### config.mk
export PLATFORM = ihp-sg13g2
export DESIGN_NAME = log2_seq_flat
export DESIGN_NICKNAME = d
export VERILOG_FILES = /design/src/rtl/log2_pkg.sv /design/src/rtl/log2_seq_if.sv /design/src/rtl/log2_step.sv /design/src/rtl/log2_seq.sv /design/src/flat_wrapper.sv
export SDC_FILE = /design/constraint.sdc
export NUM_CORES = 1
export LEC_CHECK = 0
export BUFFER_PORTS_ARGS = -buffer_cell sg13g2_buf_4
export CORE_UTILIZATION = 56
export DETAILED_ROUTE_END_ITERATION = 6
export GPL_ROUTABILITY_DRIVEN = 1
export PLACE_DENSITY = 0.91
export SLEW_MARGIN = 0
export SYNTH_ARGS = -nofsm -noshare
export SYNTH_HDL_FRONTEND = slang
export SYNTH_SLANG_ARGS = --single-unit
### constraint.sdc
create_clock -name clk -period 1.9 [get_ports clk]
set_input_delay 0.285 -clock clk [delete_from_list [all_inputs] [get_ports clk]]
set_output_delay 0.285 -clock clk [all_outputs]
set_load 0.01 [all_outputs]
### src/rtl/log2_pkg.sv
// Shared types and helpers for the log2 search block and its get_pow relatives.
package log2_pkg;

  typedef enum logic [1:0] {
    IDLE,
    SEARCH,
    DONE
  } state_t;

  // Result width able to hold a ceil result equal to w itself.
  function automatic int pow_width(input int w);
    return $clog2(w) + 1;
  endfunction

endpackage

### src/rtl/log2_seq_if.sv
// Producer/consumer handshake bundle for log2_seq: operand in, exponent and flags out.
interface log2_seq_if #(
  parameter int WIDTH = 8
);
  import log2_pkg::*;

  localparam int POW_W = pow_width(WIDTH);

  logic             in_valid;
  logic             in_ready;
  logic [WIDTH-1:0] number;
  logic             ceil_mode;
  logic             out_valid;
  logic             out_ready;
  logic [POW_W-1:0] pow;
  logic             zero;
  logic             exact;

  modport master (
    output in_valid, number, ceil_mode, out_ready,
    input  in_ready, out_valid, pow, zero, exact
  );

  modport slave (
    input  in_valid, number, ceil_mode, out_ready,
    output in_ready, out_valid, pow, zero, exact
  );
endinterface

### src/rtl/log2_step.sv
// One binary-search step: keep the candidate bit if the operand still has
// a set bit at or above that position.
module log2_step #(
  parameter int WIDTH = 8,
  parameter int LOG_W = 3
) (
  input  logic [WIDTH-1:0] number,
  input  logic [LOG_W-1:0] acc,
  input  logic [LOG_W-1:0] step,
  output logic [LOG_W-1:0] acc_next
);

  logic [LOG_W-1:0] cand;

  // Shift amounts at or beyond WIDTH naturally produce zero, rejecting the candidate.
  assign cand     = acc | (LOG_W'(1) << step);
  assign acc_next = ((number >> cand) != '0) ? cand : acc;

endmodule

### src/rtl/log2_seq.sv
// Sequential floor/ceil log2 with zero and power-of-two flags, found by a
// binary search over bit positions, one step per clock.
module log2_seq
  import log2_pkg::*;
#(
  parameter int WIDTH = 8
) (
  input logic       clk,
  input logic       rst,
  log2_seq_if.slave bus
);

  localparam int LOG_W = $clog2(WIDTH);
  localparam int POW_W = pow_width(WIDTH);

  state_t           state, state_next;
  logic [WIDTH-1:0] number_reg;
  logic             ceil_reg;
  logic [LOG_W-1:0] acc, acc_next, step;
  logic [POW_W-1:0] pow_reg, pow_calc;
  logic             zero_reg, exact_reg, exact_calc;

  log2_step #(
    .WIDTH(WIDTH),
    .LOG_W(LOG_W)
  ) u_step (
    .number  (number_reg),
    .acc     (acc),
    .step    (step),
    .acc_next(acc_next)
  );

  always_ff @(posedge clk or posedge rst) begin
    if (rst) state <= IDLE;
    else     state <= state_next;
  end

  always_comb begin
    state_next = state;
    case (state)
      IDLE:    if (bus.in_valid) state_next = (bus.number == '0) ? DONE : SEARCH;
      SEARCH:  if (step == '0) state_next = DONE;
      DONE:    if (bus.out_ready) state_next = IDLE;
      default: state_next = IDLE;
    endcase
  end

  // Final result uses the accumulator value produced by the last step.
  always_comb begin
    exact_calc = ((number_reg & (number_reg - WIDTH'(1))) == '0);
    pow_calc   = POW_W'(acc_next);
    if (ceil_reg && !exact_calc) pow_calc = POW_W'(acc_next) + POW_W'(1);
  end

  always_ff @(posedge clk or posedge rst) begin
    if (rst) begin
      number_reg <= '0;
      ceil_reg   <= 1'b0;
      acc        <= '0;
      step       <= '0;
      pow_reg    <= '0;
      zero_reg   <= 1'b0;
      exact_reg  <= 1'b0;
    end else begin
      case (state)
        IDLE: begin
          if (bus.in_valid) begin
            number_reg <= bus.number;
            ceil_reg   <= bus.ceil_mode;
            acc        <= '0;
            step       <= LOG_W'(LOG_W - 1);
            if (bus.number == '0) begin
              pow_reg   <= '0;
              zero_reg  <= 1'b1;
              exact_reg <= 1'b0;
            end
          end
        end
        SEARCH: begin
          acc  <= acc_next;
          step <= step - LOG_W'(1);
          if (step == '0) begin
            pow_reg   <= pow_calc;
            zero_reg  <= 1'b0;
            exact_reg <= exact_calc;
          end
        end
        default: ;
      endcase
    end
  end

  assign bus.in_ready  = (state == IDLE);
  assign bus.out_valid = (state == DONE);
  assign bus.pow       = pow_reg;
  assign bus.zero      = zero_reg;
  assign bus.exact     = exact_reg;

endmodule

### src/flat_wrapper.sv
// flat-port wrapper written by rule: the top's interface ports become plain ports
module log2_seq_flat import log2_pkg::*;
#(
  parameter int WIDTH = 8
)
  (clk, rst, bus_in_valid, bus_number, bus_ceil_mode, bus_out_ready, bus_in_ready, bus_out_valid, bus_pow, bus_zero, bus_exact);
  log2_seq_if #(.WIDTH(WIDTH)) bus_i ();
  input logic clk;
  input logic rst;
  input wire logic [$bits(bus_i.in_valid)-1:0] bus_in_valid;
  input wire logic [$bits(bus_i.number)-1:0] bus_number;
  input wire logic [$bits(bus_i.ceil_mode)-1:0] bus_ceil_mode;
  input wire logic [$bits(bus_i.out_ready)-1:0] bus_out_ready;
  output wire logic [$bits(bus_i.in_ready)-1:0] bus_in_ready;
  output wire logic [$bits(bus_i.out_valid)-1:0] bus_out_valid;
  output wire logic [$bits(bus_i.pow)-1:0] bus_pow;
  output wire logic [$bits(bus_i.zero)-1:0] bus_zero;
  output wire logic [$bits(bus_i.exact)-1:0] bus_exact;
  assign bus_i.in_valid = bus_in_valid;
  assign bus_i.number = bus_number;
  assign bus_i.ceil_mode = bus_ceil_mode;
  assign bus_i.out_ready = bus_out_ready;
  assign bus_in_ready = bus_i.in_ready;
  assign bus_out_valid = bus_i.out_valid;
  assign bus_pow = bus_i.pow;
  assign bus_zero = bus_i.zero;
  assign bus_exact = bus_i.exact;
  log2_seq #(.WIDTH(WIDTH)) u_core (.clk(clk), .rst(rst), .bus(bus_i));
endmodule
==> impl_metrics.env, run 1 <==
export IMPL_synth_warnings=1
export IMPL_switching_share_pct=32.0
export IMPL_r2r_end="u_core.bus.pow[2]"
export IMPL_largest_register_ffs=8
export IMPL_crit_path_end_kind="register"
export IMPL_fillers=199
export IMPL_antenna_found_initial=0
export IMPL_wl_metal4_microns=222
export IMPL_fmax_mhz=599
export IMPL_numClockSinks=23
export IMPL_peakVddDrop_v=0.00678
export IMPL_synth_main_ff_cell="dfrbpq_1"
export IMPL_cp_buffers_inverters=1
export IMPL_intPower_uw=1410
export IMPL_cts_setup_buffers=0
export IMPL_worst_slack_ns=0.231
export IMPL_worstPathArrival_ns=1.76
export IMPL_num_nets_final=184
export IMPL_placed_area_sq_um=2600
export IMPL_p_switching_uw=663
export IMPL_wl_per_cell_microns=25.2
export IMPL_synth_area_leaders="dfrbpq_1 48%, o21ai_1 7.3%, mux2_1 6.9%, nor2_1 4.3%, nor4_1 3.2%"
export IMPL_syn_inst=141
export IMPL_rows=16
export IMPL_critPathLaunchType="register"
export IMPL_drive_above_1_share_pct=17.6
export IMPL_synth_top_area_share_pct=47.9
export IMPL_path_class="reg2reg"
export IMPL_r2r_start="u_core.step[0]"
export IMPL_yosysSeqAreaShare_pct=47.9
export IMPL_maxCapViolCount=0
export IMPL_clockBufferDepth=2
export IMPL_io_pins=21
export IMPL_cts_buffers=5
export IMPL_utilization_pct=68.2
export IMPL_cp_slowest_cell="a221oi_1"
export IMPL_routabilityCongestion=0.508
export IMPL_postLayoutCellArea_sq_um=2650
export IMPL_clk_latency_ns=0.20
export IMPL_track_usage_pct=6.62
export IMPL_min_from="bus_number[2]"
export IMPL_clkPwrFrac_pct=7.3
export IMPL_synth_fp_nets=154
export IMPL_fin_tns_setup_ns=0
export IMPL_yosys_area_top_type="dfrbpq_1"
export IMPL_drc_errors=0
export IMPL_pre_cts_ws_ns=0.272
export IMPL_critPathMaxFanout=6
export IMPL_first_pass_iters=4
export IMPL_holdCritPathClass="in2reg"
export IMPL_final_setup_skew_ns=0.00913
export IMPL_start_util_pct=60.5
export IMPL_wl_metal2_microns=2240
export IMPL_num_vias=1121
export IMPL_route_metal3_wl_microns=1820
export IMPL_cts_resized_gates=0
export IMPL_tritoncts="built"
export IMPL_grt_pass1_vias=1130
export IMPL_cp_top_family="compound AO/OA/AOI/OAI gates"
export IMPL_htree_levels=2
export IMPL_synth_area_per_cell_sq_um=16.7
export IMPL_maxSlewViolCount=0
export IMPL_p_per_area_nw_per_um2=779
export IMPL_syn_area_sq_um=2350
export IMPL_first_iter_violations=107
export IMPL_postCtsHoldBufs=0
export IMPL_root_buffer="buf_2"
export IMPL_clk_pin_slew_ns=0.07
export IMPL_worstPathCellList="buf_1 -> nor3_2 -> or2_2 -> a221oi_1 -> o21ai_1 -> a221oi_1 -> xnor2_1 -> o21ai_1"
export IMPL_portBuffers=20
export IMPL_rsz0062_at_grt="false"
export IMPL_hold_end="u_core.number_reg[2]"
export IMPL_via_per_inst=6.59
export IMPL_dieArea_sq_um=9970
export IMPL_seq_area_sq_um=1130
export IMPL_cp_required_ns=1.99
export IMPL_multi_input_area_sq_um=1060
export IMPL_outcome="completed"
export IMPL_period_needed_ns=1.67
export IMPL_power_leakage_uw=0.0919
export IMPL_power_frac_comb_pct=37.0
export IMPL_ant_nets=0
export IMPL_diodes=0
export IMPL_tightest_slew_ns=0.330
export IMPL_coreArea_sq_um=3890
export IMPL_grt_pass1_wl_microns=7020
export IMPL_dieHeight_microns=99.8
export IMPL_dieWidth_microns=99.8
export IMPL_reg2regPathDepth=8
export IMPL_relSlewSlack_pct=86.8
export IMPL_dp_hpwl_microns=3450
export IMPL_grt_max_degree=9
export IMPL_post_route_period_util_pct=87.8
export IMPL_wl_microns=4280
export IMPL_synth_cell_types=29
export IMPL_areaGrowthSynthToFinish_pct=12.8
export IMPL_finalSetupViolCount=0
export IMPL_overflow=0
export IMPL_synth_seq_cells=23
export IMPL_hold_depth=2
export IMPL_nWellTaps=0
export IMPL_cp_slowest_stage_delay_ns=0.29
export IMPL_p_seq_share_pct=55.6
export IMPL_hold_violations=0
export IMPL_r2r_slack_ns=0.23
export IMPL_drv_fanout=0
==> placed cells by master, fill, tap and decap left out, drive strengths merged, types with 4 or more instances in the layout <==
master	Yosys	routed
a21o	4	4
a21oi	8	8
a22oi	4	4
buf	4	32
dfrbpq	23	23
inv	13	14
mux2	11	11
nand2	9	9
nor2	14	14
nor3	6	6
nor4	7	7
o21ai	19	19
==> cells by family (layout without fill, tap and decap cells) <==
| group | after synthesis | in the layout | share of synthesized area [%] |
|---|---|---|---|
| simple gates | 49 | 49 | 18.4 |
| compound gates | 38 | 38 | 16.3 |
| flops | 23 | 23 | 47.9 |
| buf+inv | 17 | 46 | 6.94 |
| mux | 11 | 11 | 8.64 |
| xor+xnor | 3 | 3 | 1.85 |
==> worst max path at each step <==
| stage | end | slack [ns] | depth (start not counted) | startpoint |
|---|---|---|---|---|
| final | u_core.bus.pow[2] | 0.23 | 8 | u_core.step[0] |
| after global routing | u_core.bus.pow[2] | 0.14 | 8 | u_core.step[0] |
| after CTS | u_core.bus.pow[2] | 0.26 | 8 | u_core.step[0] |
| after detailed placement | u_core.bus.pow[2] | 0.27 | 8 | u_core.step[0] |
| after global placement | u_core.bus.pow[2] | 0.37 | 8 | u_core.step[0] |
| after floorplan | u_core.bus.pow[2] | 0.61 | 8 | u_core.step[0] |
==> power by group through the flow <==
| stage | Clock, uW | Sequential, uW | Combinational (uW) |
|---|---|---|---|
| after floorplan | 0 | 1110 | 605 |
| after global placement | 0 | 1150 | 727 |
| after detailed placement | 0 | 1160 | 758 |
| after CTS | 155 | 1150 | 763 |
| after global routing | 173 | 1180 | 854 |
| final | 152 | 1150 | 766 |
==> metrics by stage <==
stage / hold slack [ns] / instances / power [uW]
CTS: 0.263 / 170 / 2070
detailed placement: 0.295 / 164 / 1920
global placement: 0.295 / 164 / 1880
finish: 0.270 / 170 / 2070
floorplan: 0.295 / 141 / 1720
global route: 0.239 / 170 / 2200
==> layer usage <==
| metal | track usage [%] | part of all wire, % |
|---|---|---|
| Metal2 | 18.1 | 52 |
| Metal3 | 9.50 | 42 |
| Metal4 | 0 | 5.2 |
| Metal5 | 0 | 0 |
==> Yosys cell counts (3+ instances only) <==
library cell,instances
inv_1,12
o21ai_1,19
and2_1,3
dfrbpq_1,23
mux2_1,9
nor2_1,14
nand2_1,9
a21o_1,4
a22oi_1,4
nand2b_1,3
nor3_1,5
a221oi_1,3
a21oi_1,8
nor4_1,7
==> layout make-up <==
cell class / count / area share [%]
Sequential cell: 23 / 42.4
Inverter: 13 / 2.73
Clock inverter: 1 / 0.205
Clock buffer: 5 / 1.71
Multi-Input combinational cell: 101 / 40.1
Timing Repair Buffer: 27 / 12.9
Power figures use the tool's default switching activity.
==> run 2, diff against run 1 <==
--- a/config.mk
+++ b/config.mk
@@ -9,7 +9,7 @@
 export CORE_UTILIZATION = 56
 export DETAILED_ROUTE_END_ITERATION = 6
 export GPL_ROUTABILITY_DRIVEN = 1
-export PLACE_DENSITY = 0.91
+export PLACE_DENSITY_LB_ADDON = 0.3
 export SLEW_MARGIN = 0
 export SYNTH_ARGS = -nofsm -noshare
 export SYNTH_HDL_FRONTEND = slang
==> run 2 against run 1 <==
Compared with the run above:
- combinational power fell by 1%
- die area did not move
- setup slack improved by 0.16 ns
- routed wire length fell by 1.5%
- total power barely moved
- cell count did not move
- non-clock buffer count did not move
- clock skew fell by 0.0016 ns
- global-route usage rose by 0.076 points
- first-iteration DRC count fell by 18%
==> impl_metrics.env, run 2 (synthesized netlist as in run 1, its figures left out) <==
export IMPL_drc_errors=0
export IMPL_htree_levels=2
export IMPL_outcome="completed"
export IMPL_coreArea_sq_um=3890
export IMPL_path_class="reg2reg"
export IMPL_fillers=194
export IMPL_numClockSinks=23
export IMPL_rsz0062_at_grt="false"
export IMPL_rows=16
export IMPL_clk_pin_slew_ns=0.07
export IMPL_tightest_slew_ns=0.348
export IMPL_intPower_uw=1410
export IMPL_ant_nets=0
export IMPL_num_nets_final=184
export IMPL_cts_resized_gates=0
export IMPL_multi_input_area_sq_um=1060
export IMPL_utilization_pct=68.2
export IMPL_p_switching_uw=662
export IMPL_first_iter_violations=88
export IMPL_diodes=0
export IMPL_io_pins=21
export IMPL_cts_buffers=5
export IMPL_wl_per_cell_microns=24.8
export IMPL_switching_share_pct=32.0
export IMPL_grt_max_degree=9
export IMPL_critPathLaunchType="register"
export IMPL_final_cell_mix="23 x dfrbpq_1, 20 x buf_4, 19 x o21ai_1, 14 x nor2_1, 13 x inv_1"
export IMPL_via_per_inst=6.55
export IMPL_track_usage_pct=6.70
export IMPL_wl_microns=4210
export IMPL_drv_fanout=0
export IMPL_root_buffer="buf_2"
export IMPL_num_vias=1113
export IMPL_seq_area_sq_um=1130
export IMPL_power_frac_comb_pct=36.5
export IMPL_worstPathArrival_ns=1.60
export IMPL_maxCapViolCount=0
export IMPL_largest_register_ffs=8
export IMPL_cp_slowest_cell="dfrbpq_1"
export IMPL_nWellTaps=0
export IMPL_p_seq_share_pct=56.2
export IMPL_hold_slack_ns=0.274
export IMPL_cp_top_family="compound AO/OA/AOI/OAI gates"
export IMPL_post_route_period_util_pct=79.3
export IMPL_dieHeight_microns=99.8
export IMPL_hold_violations=0
export IMPL_relSlewSlack_pct=86.1
export IMPL_areaGrowthSynthToFinish_pct=12.8
export IMPL_first_pass_iters=4
export IMPL_cp_required_ns=1.99
export IMPL_power_leakage_uw=0.0923
export IMPL_clkPwrFrac_pct=7.3
export IMPL_fmax_mhz=663
export IMPL_placed_area_sq_um=2600
export IMPL_holdCritPathClass="in2reg"
export IMPL_final_common_cell="dfrbpq_1"
export IMPL_critPathMaxFanout=7
export IMPL_fin_tns_setup_ns=0
export IMPL_cp_depth=7
export IMPL_clk_latency_ns=0.20
export IMPL_reg2regPathDepth=7
export IMPL_crit_path_end_kind="register"
export IMPL_postCtsHoldBufs=0
export IMPL_clockBufferDepth=2
export IMPL_final_setup_skew_ns=0.00753
export IMPL_peakVddDrop_v=0.00403
export IMPL_cp_slowest_stage_delay_ns=0.25
export IMPL_antenna_found_initial=0
export IMPL_tritoncts="built"
export IMPL_p_per_area_nw_per_um2=779
export IMPL_start_util_pct=60.5
export IMPL_dp_hpwl_microns=3390
export IMPL_overflow=0
export IMPL_dieArea_sq_um=9970
export IMPL_portBuffers=20
export IMPL_hold_depth=2
export IMPL_cts_setup_buffers=0
export IMPL_grt_pass1_wl_microns=7200
export IMPL_period_needed_ns=1.51
export IMPL_dieWidth_microns=99.8
export IMPL_grt_pass1_vias=1173
export IMPL_finalSetupViolCount=0
export IMPL_worstPathCellList="nor3_2 -> inv_2 -> a221oi_1 -> o21ai_1 -> a221oi_1 -> xnor2_1 -> o21ai_1"
export IMPL_maxSlewViolCount=0
export IMPL_routabilityCongestion=0.523
export IMPL_drive_above_1_share_pct=17.6
export IMPL_postLayoutCellArea_sq_um=2650
export IMPL_cp_buffers_inverters=1
-- run 2: metal layers --
metal	routed length, microns	part of all wire, %	vias up	global-route usage [%]
Metal5	0	0	-	0
Metal4	121	2.9	0	0
Metal3	1790	43	27	9.88
Metal2	2300	55	512	17.9
Metal1	-	-	574	-
-- run 2: cell type report --
| type | instances | area share, % |
|---|---|---|
| Clock inverter | 1 | 0.205 |
| Timing Repair Buffer | 27 | 12.9 |
| Multi-Input combinational cell | 101 | 40.1 |
| Sequential cell | 23 | 42.4 |
| Clock buffer | 5 | 1.71 |
| Inverter | 13 | 2.73 |
-- run 2: path summary, 6_finish.rpt --
path                                         from              endpoint  slack (ns)
worst max-delay path               u_core.step[2]     u_core.bus.pow[2]        0.39
min in group asynchronous                     rst       u_core.state[0]        0.34
worst min-delay path                bus_number[5]  u_core.number_reg[5]        0.27
worst max register to register     u_core.step[2]     u_core.bus.pow[2]        0.39
max in group asynchronous                     rst         u_core.acc[0]        1.08
worst min register to register  u_core.bus.pow[3]     u_core.bus.pow[3]        0.31
-- run 2: power groups by stage --
stage          clock network, uW  registers, uW  logic [uW]
2_1_floorplan                  0           1110         605
3_3_place_gp                   0           1160         722
3_5_place_dp                   0           1170         746
4_1_cts                      156           1160         751
5_1_grt                      174           1190         847
6_report                     151           1160         755
-- run 2: worst register-to-register path: stages (launching register included) --
cell	delay, ns
dfrbpq_1	0.25
nor3_2	0.25
inv_2	0.07
a221oi_1	0.22
o21ai_1	0.16
a221oi_1	0.25
xnor2_1	0.14
o21ai_1	0.07
-- run 2: through the flow --
stage / instances / power (uW) / setup WS (ns)
after floorplan: 141 / 1720 / 0.606
after global placement: 164 / 1880 / 0.479
after detailed placement: 164 / 1920 / 0.388
after CTS: 170 / 2070 / 0.421
after global routing: 170 / 2210 / 0.288
final: 170 / 2070 / 0.392
==> run 3, diff against run 2 <==
--- a/config.mk
+++ b/config.mk
@@ -5,8 +5,9 @@
 export SDC_FILE = /design/constraint.sdc
 export NUM_CORES = 1
 export LEC_CHECK = 0
+export ABC_AREA = 1
 export BUFFER_PORTS_ARGS = -buffer_cell sg13g2_buf_4
-export CORE_UTILIZATION = 56
+export CORE_UTILIZATION = 51
 export DETAILED_ROUTE_END_ITERATION = 6
 export GPL_ROUTABILITY_DRIVEN = 1
 export PLACE_DENSITY_LB_ADDON = 0.3
==> constraint.sdc (replaced) <==
create_clock -name clk -period 1.3 [get_ports clk]
set_input_delay 0.195 -clock clk [delete_from_list [all_inputs] [get_ports clk]]
set_output_delay 0.195 -clock clk [all_outputs]
set_load 0.01 [all_outputs]
==> run 3 against run 2 <==
Compared with the run above:
- the run now ends with negative setup slack unresolved
- global-route usage fell by 0.25 points
- synthesized cell count is 21% higher
- cell count rose by 29%
- clock skew is 0.0028 ns lower
- sequential power is 29% higher
- sequential share of layout area is 3.0 points lower
- combinational power up 85%
- first-iteration DRC count decreased by 19%
- largest cell class unchanged
- largest power group unchanged
==> impl_metrics.env, run 3 <==
export IMPL_outcome="finished, violations left"
export IMPL_violations="negative setup slack"
export IMPL_path_class="reg2reg"
export IMPL_period_needed_ns=1.39
export IMPL_tightest_slew_ns=0.249
export IMPL_clk_pin_slew_ns=0.07
export IMPL_numClockSinks=23
export IMPL_clk_latency_ns=0.19
export IMPL_power_frac_comb_pct=44.8
export IMPL_synth_area_leaders="dfrbpq_1 49%, nand2_1 8.1%, inv_1 6.8%, o21ai_1 6.6%, nand2_2 5.2%"
export IMPL_synth_top_area_share_pct=48.6
export IMPL_synth_fp_nets=183
export IMPL_clockBufferDepth=2
export IMPL_worst_slack_ns=-0.0897
export IMPL_first_iter_violations=71
export IMPL_cp_buffers_inverters=0
export IMPL_yosys_top_cells_count="29 x inv_1, 26 x nand2_1, 23 x dfrbpq_1"
export IMPL_yosysSeqAreaShare_pct=48.6
export IMPL_nWellTaps=0
export IMPL_dp_hpwl_microns=3260
export IMPL_synth_cell_types=20
export IMPL_synth_area_per_cell_sq_um=13.7
export IMPL_syn_area_sq_um=2320
export IMPL_clkPwrFrac_pct=7.2
export IMPL_finalSetupViolCount=4
export IMPL_switching_share_pct=35.2
export IMPL_portBuffers=20
export IMPL_p_seq_share_pct=48.0
export IMPL_first_pass_iters=4
export IMPL_via_per_inst=5.50
export IMPL_critPathMaxFanout=6
export IMPL_areaGrowthSynthToFinish_pct=24.0
export IMPL_ant_nets=0
export IMPL_antenna_found_initial=0
export IMPL_synth_seq_cells=23
export IMPL_fmax_mhz=720
export IMPL_start_util_pct=54.1
export IMPL_maxCapViolCount=0
export IMPL_largest_register_ffs=8
export IMPL_rsz0062_at_grt="true"
export IMPL_dieHeight_microns=102
export IMPL_num_vias=1205
export IMPL_final_setup_skew_ns=0.00477
export IMPL_crit_path_end_kind="register"
export IMPL_cts_buffers=5
export IMPL_synth_main_ff_cell="dfrbpq_1"
export IMPL_cp_top_family="simple AND/OR/NAND/NOR gates"
export IMPL_root_buffer="buf_2"
export IMPL_p_switching_uw=1100
export IMPL_worstPathCellList="nor2_2 -> nand2_2 -> nand2_2 -> nand2b_1 -> nand2_2 -> nand2_2 -> nor2b_2 -> nand2_2 -> nand2_2 -> nand3_1 -> nand3_1 -> nor3_2 -> nor2b_1 -> nand2_2 -> nand2_2"
export IMPL_intPower_uw=2030
export IMPL_pre_cts_ws_ns=-0.0177
export IMPL_peakVddDrop_v=0.00873
export IMPL_drv_fanout=0
export IMPL_drc_errors=0
export IMPL_relSlewSlack_pct=90.1
export IMPL_overflow=0
export IMPL_wl_metal4_microns=248
export IMPL_cp_slowest_cell="dfrbpq_2"
export IMPL_htree_levels=2
export IMPL_hold_violations=0
export IMPL_power_leakage_uw=0.101
export IMPL_wl_microns=4370
export IMPL_grt_pass1_vias=1263
export IMPL_worstPathArrival_ns=1.47
export IMPL_track_usage_pct=6.45
export IMPL_cpMostUsedCell="nand2_2"
export IMPL_total_power_uw=3130
export IMPL_grt_max_degree=9
export IMPL_route_metal3_wl_microns=1700
export IMPL_syn_inst=170
export IMPL_cp_required_ns=1.38
export IMPL_synth_most_common_cell="inv_1"
export IMPL_holdCritPathClass="in2reg"
export IMPL_tritoncts="built"
export IMPL_drive_above_1_share_pct=26.0
export IMPL_maxSlewViolCount=0
export IMPL_io_pins=21
export IMPL_yosys_area_top_type="dfrbpq_1"
export IMPL_synth_warnings=1
export IMPL_final_cell_mix="30 x inv_1, 24 x buf_1, 22 x nand2_1, 20 x buf_4, 18 x dfrbpq_1"
export IMPL_wl_per_cell_microns=19.9
export IMPL_final_common_cell="inv_1"
export IMPL_dieWidth_microns=102
export IMPL_utilization_pct=67.1
export IMPL_num_nets_final=233
export IMPL_critPathLaunchType="register"
export IMPL_coreArea_sq_um=4290
export IMPL_routabilityCongestion=0.478
export IMPL_p_per_area_nw_per_um2=1090
export IMPL_dieArea_sq_um=10500
export IMPL_post_route_period_util_pct=107
export IMPL_rows=17
export IMPL_wl_metal2_microns=2390
export IMPL_cp_slowest_stage_delay_ns=0.21
export IMPL_grt_pass1_wl_microns=7550
export IMPL_diodes=0
run 3: final cells by class:
| cell class | instances | area (sq um) |
|---|---|---|
| Clock buffer | 5 | 45.4 |
| Clock inverter | 1 | 5.44 |
| Fill cell | 239 | 1410 |
| Inverter | 31 | 176 |
| Multi-Input combinational cell | 115 | 1050 |
| Sequential cell | 23 | 1140 |
| Timing Repair Buffer | 44 | 464 |
run 3: path summary, 6_finish.rpt:
kind	slack, ns	end	from	depth (start not counted)
max	-0.09	u_core.bus.pow[2]	u_core.step[1]	15
min	0.17	u_core.ceil_reg	bus_ceil_mode	3
max reg2reg	-0.09	u_core.bus.pow[2]	u_core.step[1]	15
min reg2reg	0.30	u_core.bus.exact	u_core.bus.exact	2
max in group asynchronous	0.78	u_core.number_reg[6]	rst	3
min in group asynchronous	0.23	u_core.ceil_reg	rst	2
run 3: cell families after synthesis:
kind of cell,Yosys count,share of synthesized area (%)
and+or+nand+nor,84,31.2
AOI/OAI and AO/OA,31,12.5
DFF,23,48.6
buffers and inverters,32,7.74
run 3: power by group through the flow:
stage | combinational [uW] | clock [uW] | sequential [uW]
finish | 1400 | 225 | 1500
global route | 1590 | 261 | 1530
CTS | 1300 | 228 | 1500
detailed placement | 1210 | 0 | 1510
global placement | 1160 | 0 | 1500
floorplan | 834 | 0 | 1490
run 3: per-layer routing:
metal	global-route usage (%)	vias to the layer above	part of all wire, %
Metal2	17.4	515	55
Metal5	0	-	0.64
Metal4	0.746	3	5.7
Metal1	-	653	-
Metal3	8.91	34	39
run 3: repair_timing:
| item | 4_1_cts | 5_1_grt |
|---|---|---|
| pin swaps | 3 | 3 |
| hold buffers | 0 | 0 |
| resized for setup | 7 | 7 |
| endpoints found under the setup margin | 3 | 4 |
| gates cloned | 0 | 0 |
| setup buffers | 8 | 4 |
run 3: worst reg2reg max path, delay by kind of cell, from the launching register on:
family	cells	stage delay, ns
DFF	1	0.21
and+or+nand+nor	15	1.07
run 3: through the flow:
stage	area [sq um]	TNS (ns)	cells	hold slack [ns]
after floorplan	2320	0	170	0.268
after global placement	2690	0	201	0.283
after detailed placement	2690	-0.0332	201	0.285
after CTS	2820	0	215	0.159
after global routing	2880	-0.611	219	0.149
final	2880	-0.192	219	0.170
